## config.mk

```make
export PLATFORM = ihp-sg13g2
export DESIGN_NAME = ld_st_control_unit
export DESIGN_NICKNAME = d
export VERILOG_FILES = /design/src/rtl/ld_st_control_unit.sv
export SDC_FILE = /design/constraint.sdc
export NUM_CORES = 1
export LEC_CHECK = 0
export BUFFER_PORTS_ARGS = -buffer_cell sg13g2_buf_2
export CAP_MARGIN = 20
export CELL_PAD_IN_SITES_DETAIL_PLACEMENT = 1
export CELL_PAD_IN_SITES_GLOBAL_PLACEMENT = 1
export CORE_AREA = 22 22 92 95
export DETAILED_ROUTE_END_ITERATION = 12
export DIE_AREA = 0 0 114 117
export MAX_ROUTING_LAYER = Metal4
export PLACE_DENSITY_LB_ADDON = 0.1
export SYNTH_ARGS = -nofsm -noshare
export SYNTH_HDL_FRONTEND = slang
export SYNTH_SLANG_ARGS = --single-unit
```

## constraint.sdc

```tcl
create_clock -name clk -period 2.3 [get_ports clk]
set_clock_uncertainty 0.15 [all_clocks]
set_input_delay 0.23 -clock clk [delete_from_list [all_inputs] [get_ports clk]]
set_output_delay 0.23 -clock clk [all_outputs]
set_load 0.05 [all_outputs]
```

## src/rtl/ld_st_control_unit.sv

```systemverilog
// ld_st_control_unit
// Moore control FSM for the bus-based CPU datapath. It sequences instruction
// fetch (T0-T2) and the execute steps (T3-T7) of ld, ldi, st, add, sub, addi,
// nop and halt. It holds every datapath strobe for one full clock per step.
//
// Ports
//   clk      : system clock, rising edge
//   clr      : synchronous active-high reset (to RST)
//   ir       : IR contents from the datapath, opcode in ir[31:27]
//   mem_rdy  : memory finished the current Read/Write this cycle
//   run      : 1 while executing, 0 once halted
//   PCout..BAout           : bus drivers
//   MARin..Rin             : register loads
//   Gra/Grb/Grc            : GPR field select
//   IncPC/ADD/SUB          : ALU operation
//   Read/Write             : memory requests
module ld_st_control_unit (
  input  logic        clk,
  input  logic        clr,
  input  logic [31:0] ir,
  input  logic        mem_rdy,
  output logic        run,
  output logic        PCout,
  output logic        Zlowout,
  output logic        MDRout,
  output logic        Rout,
  output logic        Cout,
  output logic        BAout,
  output logic        MARin,
  output logic        MDRin,
  output logic        IRin,
  output logic        Yin,
  output logic        Zin,
  output logic        PCin,
  output logic        Rin,
  output logic        Gra,
  output logic        Grb,
  output logic        Grc,
  output logic        IncPC,
  output logic        ADD,
  output logic        SUB,
  output logic        Read,
  output logic        Write
);

  typedef enum logic [3:0] {
    S_RST, S_T0, S_T1, S_T2, S_T3, S_T4, S_T5, S_T6, S_T7, S_HALT
  } state_t;

  localparam logic [4:0] OP_LD   = 5'b00000;
  localparam logic [4:0] OP_LDI  = 5'b00001;
  localparam logic [4:0] OP_ST   = 5'b00010;
  localparam logic [4:0] OP_ADD  = 5'b00011;
  localparam logic [4:0] OP_SUB  = 5'b00100;
  localparam logic [4:0] OP_ADDI = 5'b01100;
  localparam logic [4:0] OP_NOP  = 5'b11010;
  localparam logic [4:0] OP_HALT = 5'b11011;

  state_t     state_q, state_d;
  logic [4:0] op_q, op_d;
  logic [4:0] op_cur;
  logic       is_ld, is_ldi, is_st, is_add, is_sub, is_addi, is_halt;
  logic       addr_form, reg_form;

  // NOTE: state flops use non-blocking assignments and a synchronous clr,
  // so every register updates together on the edge and reset has no async path.
  always_ff @(posedge clk) begin
    if (clr) begin
      state_q <= S_RST;
      op_q    <= OP_NOP;
    end else begin
      state_q <= state_d;
      op_q    <= op_d;
    end
  end

  // In T3 the opcode comes straight from IR (loaded at the end of T2); it is
  // latched on the T3 edge so later steps ignore any change on ir.
  always_comb begin
    op_cur    = (state_q == S_T3) ? ir[31:27] : op_q;
    op_d      = (state_q == S_T3) ? ir[31:27] : op_q;
    is_ld     = (op_cur == OP_LD);
    is_ldi    = (op_cur == OP_LDI);
    is_st     = (op_cur == OP_ST);
    is_add    = (op_cur == OP_ADD);
    is_sub    = (op_cur == OP_SUB);
    is_addi   = (op_cur == OP_ADDI);
    is_halt   = (op_cur == OP_HALT);
    addr_form = is_ld | is_ldi | is_st;   // effective address = rb/0 + C
    reg_form  = is_add | is_sub | is_addi;
  end

  // NOTE: every output and state_d gets a default first, so no path through
  // this block leaves a signal unassigned and no latch is inferred.
  always_comb begin
    state_d = state_q;
    run     = 1'b1;
    PCout   = 1'b0; Zlowout = 1'b0; MDRout = 1'b0; Rout  = 1'b0;
    Cout    = 1'b0; BAout   = 1'b0; MARin  = 1'b0; MDRin = 1'b0;
    IRin    = 1'b0; Yin     = 1'b0; Zin    = 1'b0; PCin  = 1'b0;
    Rin     = 1'b0; Gra     = 1'b0; Grb    = 1'b0; Grc   = 1'b0;
    IncPC   = 1'b0; ADD     = 1'b0; SUB    = 1'b0;
    Read    = 1'b0; Write   = 1'b0;

    unique case (state_q)
      S_RST: state_d = S_T0;
      S_T0: begin
        PCout = 1'b1; MARin = 1'b1; IncPC = 1'b1; Zin = 1'b1;
        state_d = S_T1;
      end
      S_T1: begin
        Zlowout = 1'b1; PCin = 1'b1; Read = 1'b1; MDRin = 1'b1;
        if (mem_rdy) state_d = S_T2;
      end
      S_T2: begin
        MDRout = 1'b1; IRin = 1'b1;
        state_d = S_T3;
      end
      S_T3: begin
        if (addr_form) begin
          Grb = 1'b1; BAout = 1'b1; Yin = 1'b1;
        end else if (reg_form) begin
          Grb = 1'b1; Rout = 1'b1; Yin = 1'b1;
        end
        if (is_halt)                     state_d = S_HALT;
        else if (addr_form || reg_form)  state_d = S_T4;
        else                             state_d = S_T0;  // nop and unknown
      end
      S_T4: begin
        Zin = 1'b1;
        if (is_add || is_sub) begin
          Grc = 1'b1; Rout = 1'b1; ADD = is_add; SUB = is_sub;
        end else begin
          Cout = 1'b1; ADD = 1'b1;
        end
        state_d = S_T5;
      end
      S_T5: begin
        Zlowout = 1'b1;
        if (is_ld || is_st) begin
          MARin   = 1'b1;
          state_d = S_T6;
        end else begin
          Gra = 1'b1; Rin = 1'b1;
          state_d = S_T0;
        end
      end
      S_T6: begin
        MDRin = 1'b1;
        if (is_st) begin
          Gra = 1'b1; Rout = 1'b1;
          state_d = S_T7;
        end else begin
          Read = 1'b1;
          if (mem_rdy) state_d = S_T7;
        end
      end
      S_T7: begin
        if (is_st) begin
          Write = 1'b1;
          if (mem_rdy) state_d = S_T0;
        end else begin
          MDRout = 1'b1; Gra = 1'b1; Rin = 1'b1;
          state_d = S_T0;
        end
      end
      S_HALT: run = 1'b0;
      default: state_d = S_RST;
    endcase
  end

endmodule
```

**Yosys cells after proc, flatten, opt, wreduce, memory -nomap -nowiden**

Cells that the tools add are included.

- Input port bits: 35
- Register bits: 9
- Logic and storage cells: 76
- Output and inout bits: 22

- Muxes and demuxes: 42
- Bitwise operators: 5
- Eq/ne operators: 18
- Reductions and logical operators: 9

Operator list:

| operator | count |
|---|---|
| 4-bit case mux with 10 select lines | 1 |
| 1-bit two-way mux | 26 |
| 4-bit two-way mux | 6 |
| 4-bit by 3-bit equality test with 1-bit output (second input constant) | 4 |
| 5-bit by 2-bit equality test with 1-bit output (second input constant) | 2 |
| 4-bit by 2-bit equality test with 1-bit output (second input constant) | 2 |
| 4-bit equality test (second input constant) | 2 |
| 1-bit case mux with 2 select lines | 4 |
| 3-bit two-way mux | 2 |
| 3-bit inequality test (second input constant) | 2 |
| 1-bit case mux with 3 select lines | 2 |
| 2-bit OR reduction | 3 |
| 5-bit by 1-bit equality test with 1-bit output (second input constant) | 1 |
| 5-bit by 3-bit equality test with 1-bit output (second input constant) | 1 |
| 5-bit by 4-bit equality test with 1-bit output (second input constant) | 1 |
| 5-bit equality test (second input constant) | 1 |
| 5-bit logical NOT | 1 |
| 5-bit two-way mux | 1 |
| 4-bit by 1-bit equality test with 1-bit output (second input constant) | 1 |
| 4-bit logical NOT | 1 |
| 1-bit OR | 4 |
| 4-bit AND reduction | 1 |
| 1-bit logical OR | 3 |
| 2-bit inequality test (second input constant) | 1 |
| 1-bit NOT | 1 |

**Logic depth before layout (Yosys ltp)**

Gate-level depths: netlist (run 1).

- Depth in word-level cells: 9
- Gate-level depth with buffers: 6
- Gate-level depth less buffers: 5

**Least setup slack after synthesis (run 1)**

Ideal clock, no wire load.

- Path type: register -> output
- Start point: register state_q[0]
- End point: output port PCout
- Buffers on the path: 3
- Path slack: 648 ps
- Data required time: 1920 ps
- Data arrival time: 1272 ps
- Cell stages (with the launch flop): 6
- Cell sequence: dfrbpq_1 -> buf_8 -> buf_4 -> nand2_1 -> nor3_1 -> buf_1

- Word-level cells in the longest chain between the ends: 2

RTL lines:

| what | RTL line | RTL |
|---|---|---|
| from (decl) | 59 | `state_t state_q, state_d;` |
| from (signal assigned) | 72 | `state_q <= state_d;` |
| 4-bit by 1-bit equality test with 1-bit output | -- |  |
| 1-bit two-way mux | -- |  |
| to (decl) | 23 | `output logic PCout,` |

No other way between the ends.

**Worst setup path in the final report (run 1)**

- Start point: register state_q[2]
- End point: output port Gra

- Word-level cells in the longest chain between the ends: 6
- Elaborated cells on any way between the ends: 12
- Those cells by class: eq/ne (5); mux (5); reduce/logical (2)

RTL lines:

| what | RTL line | RTL |
|---|---|---|
| 4-bit by 3-bit equality test with 1-bit output | 80 | `op_cur = (state_q == S_T3) ? ir[31:27] : op_q;` |
| 5-bit two-way mux | -- |  |
| 5-bit by 2-bit equality test with 1-bit output / 5-bit logical NOT (equally long branches) | 84, 82 |  |
| 1-bit logical OR | 140 | `if (is_ld \|\| is_st) begin` |
| 1-bit two-way mux | 140 |  |
| 1-bit case mux with 3 select lines * | 105 | `unique case (state_q)` |
| to (decl) | 36 | `output logic Gra,` |

Every way passes the cells marked *; elsewhere a longest branch is shown, timed or not.

==> results of run 1 <==
[per-layer routing]
metal,global-route usage,share of wire
Metal2,0.111,0.57
Metal3,0.0671,0.42
Metal4,0,0.0036
Metal5,-,0
[final timing paths]
| path | cells after the start | to | slack (ps) |
|---|---|---|---|
| min | 2 | op_q[0]$_SDFF_PP0_ | 60 |
| max reg2reg | 6 | state_q[3]$_SDFFE_PP0P_ | 960 |
| max | 6 | Gra | 630 |
| min reg2reg | 1 | state_q[1]$_SDFFE_PP0P_ | 180 |
[cells by family (layout without fill, tap and decap cells)]
family / after synthesis / in the layout
simple gates: 76 / 76
compound gates: 25 / 25
buf+inv: 12 / 44
flops: 9 / 9
mux: 5 / 5
other cells: 1 / 9
xor+xnor: 1 / 1
[flip-flops by register name (all words and copies together), names as in the netlist]
signal and flops:
op_q 5, state_q 4
[power breakdown]
part / internal, mW / switching (mW)
registers: 0.211 / 0.00669
clock network: 0.0491 / 0.0354
logic: 0.0323 / 0.0696
total: 0.292 / 0.112
[critical path, delay by kind of cell, from the launching register on]
kind	cells	cell delay, ps
DFF	1	260
buffers and inverters	1	160
muxes	2	330
and+or+nand+nor	2	300
AOI/OAI and AO/OA	1	80
[per-stage QoR]
stage | std cells | util | instance area, µm² | power [mW]
3_5_place_dp | 165 | 0.379 | 1900 | 0.322
3_3_place_gp | 165 | 0.379 | 1900 | 0.320
2_1_floorplan | 137 | - | 1690 | 0.295
6_report | 169 | 0.389 | 1950 | 0.404
4_1_cts | 169 | 0.389 | 1950 | 0.406
5_1_grt | 169 | 0.389 | 1950 | 0.422
[synth_stat cells (2+ instances only)]
cell and count:
a21oi_1 13, a221oi_1 3, and2_2 2, buf_1 3, buf_4 2, buf_8 2, dfrbpq_1 9, inv_1 5
mux2_1 4, nand2_1 17, nand2b_1 4, nand3_1 4, nand3b_1 3, nor2_1 14, nor2_2 2, nor2b_1 4
nor3_1 9, nor4_1 2, nor4_2 3, o21ai_1 8, or2_1 7
[final cells by class]
class	count	area, µm²
Clock inverter	1	5.44
Tie cell	9	65.3
Inverter	5	27.2
Timing Repair Buffer	35	307
Fill cell	404	3050
Sequential cell	9	441
Clock buffer	3	43.5
Multi-Input combinational cell	107	1060
==> impl_metrics.toml, run 1 <==
[cells_and_area]
mostFrequentLayoutCell = "buf_2"
diodes = 0
area_growth_syn_to_layout_pct = 19.4
final_cell_mix = "buf_2, nand2_1, nor2_1"
drive_gt1_frac = 0.249
final_nets = 205

[timing]
finalSetupViolCount = 0
final-hold-violation-count = 0
tns_ps = 0
layout_min_cycle_time_ps = 1670
max_freq_mhz = 598
worst_pin_slew_ps = 277
maxSlewViolCount = 0
fin_ws_ps = 627
maxSlewHeadroom = 0.889
fin_crit_sh = 0.728
drv_fanout = 0
whs_ps = 60.2
rsz0062_at_grt = "false"

[clocking]
cts_buffers = 3
htree_num_levels = 1
ctsHoldBuffers = 0
clk_pin_slew_ps = 40
cts_setup_buffers = 0
clk_latency_ps = 160
cts_sinks = 9
cts_buffer_depth = 2
ctsResizeCount = 0
cts-root-buf = "buf_4"
tritoncts = "built"

[yosys]
muxShareOfSynthArea = 0.0568
ys_types = 30
ys_ff_latch = 9
synth_top_area_cell = "dfrbpq_1"
synthXorXnorAreaFrac = 0.00891
synth_comb_area_leader = "simple AND/OR/NAND/NOR gates"
synth-compound-area-share = 0.150
ys.flop_type = "dfrbpq_1"
syn_area_per_cell_um2 = 12.6
yosys_warnings = 1
synth_top_area_share = 0.271
yosys.area_share.simple = 0.432
syn_area_mm2 = 0.00163
ys_seq_area_frac = 0.271
synth_cells = 129
ys_top_cells_by_area = "dfrbpq_1, nand2_1, a21oi_1"

[drt]
antenna_left = 0
wirelength_um = 4130
vias_per_cell = 5.64
num_vias = 954
drc = 0
firstDrtPassIters = 4
wl_metal4_um = 15
metal3_length_um = 1750
wl_metal2_um = 2360
drt_iter0_markers = 70
wl_per_cell_um = 24.4

[floorplanning]
std_cell_rows = 19
start_util = 0.326
num_tap_cells = 0
die_w_um = 114
top_level_ports = 57
die_h_um = 117
die-area_mm2 = 0.0133
fp.coreArea_mm2 = 0.00500

[placement]
routabilityCongestion = 0.614
place_ws_ps = 793
io_buffers = 29
place_hpwl_um = 3480

[min_path]
min_from = "clr"
hold_class = "input port to flip-flop"

[critical_path]
path_cells = "nand2b_1, nor2_2, mux2_2, mux2_1, o21ai_1, buf_2"
cp-startpoint = "state_q[2]$_SDFFE_PP0P_"
crit_path_start_kind = "flip-flop"
arrival_ps = 1290
rr_startpoint = "state_q[3]$_SDFFE_PP0P_"
required_ps = 1920
path_max_fanout = 8
cp_slowest_cell = "dfrbpq_1"
critPathMaxStageDelay_ps = 260
end_kind = "output pin"
crit_type = "flip-flop to output pin"

[grt]
grt_max_degree = 9
grt_pass1_vias = 1036
overflow = 0
grt_pass1_wl_um = 6410
track_usage = 0.0600
antenna_found_initial = 0

[pwr]
vdd_ir_drop_max_v = 0.00194
leakagePower_nw = 180
p_per_area_mw_per_mm2 = 208

[status]
status = "completed"

[run]
cap_viol_max_count = 0
Power figures use the tool's default switching activity.
==> run 2, diff against run 1 <==
- CORE_AREA: 22 22 92 95 -> 22 22 106 92
- DIE_AREA: 0 0 114 117 -> 0 0 128 114
- clock period: 2.3 -> 1.5 ns (I/O delays scaled with it)
==> impl_metrics.toml, run 2 (synthesis results as in run 1) <==
[timing]
drv_fanout = 0
maxSlewHeadroom = 0.910
final-hold-violation-count = 0
tns_ps = 0
finalSetupViolCount = 0
maxSlewViolCount = 0
max_freq_mhz = 694
rsz0062_at_grt = "true"
worst_pin_slew_ps = 226
fin_crit_sh = 0.961
whs_ps = 46.3
layout_min_cycle_time_ps = 1440

[min_path]
hold_class = "input port to flip-flop"

[placement]
io_buffers = 29
placed_area_mm2 = 0.00196
routabilityCongestion = 0.617
place_hpwl_um = 3720

[clocking]
clk_latency_ps = 160
clk_pin_slew_ps = 40
tritoncts = "built"
cts_buffer_depth = 2
cts_buffers = 3
htree_num_levels = 1
cts-root-buf = "buf_4"
cts_sinks = 9

[critical_path]
end_kind = "output pin"
required_ps = 1200
crit_type = "flip-flop to output pin"
crit_path_start_kind = "flip-flop"
arrival_ps = 1140
path_max_fanout = 4

[grt]
track_usage = 0.0596
grt_pass1_vias = 1167
antenna_found_initial = 0
grt_max_degree = 8
grt_pass1_wl_um = 7000
overflow = 0

[cells_and_area]
final_cell_mix = "buf_2, buf_1, nand2_1"
diodes = 0
final_cell_area_mm2 = 0.00220
final_nets = 227
largest_register_ffs = 5
reg.largest.list = "op_q: 5 flops, state_q: 4 flops"
drive_gt1_frac = 0.298
largest_register = "op_q"
area_growth_syn_to_layout_pct = 34.9
mostFrequentLayoutCell = "buf_2"

[drt]
wirelength_um = 4440
num_vias = 1055
vias_per_cell = 5.52
antenna_left = 0
drt_iter0_markers = 51
drc = 0
wl_per_cell_um = 23.2
firstDrtPassIters = 2

[floorplanning]
fp.coreArea_mm2 = 0.00568
start_util = 0.287
top_level_ports = 57
die_h_um = 114
die_w_um = 128
num_tap_cells = 0
die-area_mm2 = 0.0146
std_cell_rows = 18

[pwr]
p_per_area_mw_per_mm2 = 290
vdd_ir_drop_max_v = 0.00295
leakagePower_nw = 207
finalPower_mw = 0.636

[status]
status = "completed"

[run]
cap_viol_max_count = 0
-- run 2: cell count changes in the layout (fill, tap and decap cells not counted), moves of 2 or more --
cell      change
buf_4         +5
buf_1        +17
dfrbpq_1      -6
nor2_2        +2
dfrbpq_2      +6
nor2_1        -2
buf_2         -2
-- run 2: final cells by class --
type	instances	area [µm²]
clock buffers	3	43.5
clock inverters	1	5.44
fillers	448	3490
inverters	5	27.2
multi-input cells	107	1080
flip-flops and latches	9	452
tie cells	9	65.3
repair buffers	57	524
-- run 2: final timing paths --
path / startpoint / to / slack (ps) / cells past startpoint
worst max register to register: op_q[2]$_SDFF_PP0_ / state_q[3]$_SDFFE_PP0P_ / 200 / 6
worst max-delay path: state_q[1]$_SDFFE_PP0P_ / Rout / 60 / 7
worst min register to register: op_q[0]$_SDFF_PP0_ / op_q[0]$_SDFF_PP0_ / 190 / 2
worst min-delay path: ir[27] / op_q[0]$_SDFF_PP0_ / 50 / 3
-- run 2: per-stage QoR --
stage | worst slack (ps) | instances | util
after global placement | 118 | 172 | 0.345
after detailed placement | 114 | 172 | 0.345
final | 58.8 | 191 | 0.387
after global routing | -16.2 | 191 | 0.387
after CTS | 2.34 | 181 | 0.364
after floorplan | 8.80 | 137 | -
-- run 2: report_power, final --
part | internal (mW) | switching [mW]
Combinational | 0.0625 | 0.115
Sequential | 0.326 | 0.00540
Clock | 0.0752 | 0.0518
Total | 0.464 | 0.172
-- run 2: critical path, cell delays in order (launching register included) --
cell and delay (ps):
dfrbpq_2 200, or2_1 140, buf_4 90, nor4_2 140
a22oi_1 120, nor2_2 80, or3_1 100, buf_4 120
-- run 2: repair_timing --
action / CTS / global route
pin swaps: 3 / 6
hold endpoints to repair: 2 / 0
resized for setup: 2 / 14
setup buffers: 4 / 10
hold buffers: 1 / 0
setup endpoints to repair: 3 / 10
-- run 2: routing by layer --
metal,wire length (µm),up-vias,track usage
Metal5,0,-,-
Metal4,0,0,0
Metal3,2140,0,0.0742
Metal2,2300,488,0.0995
Metal1,-,567,-
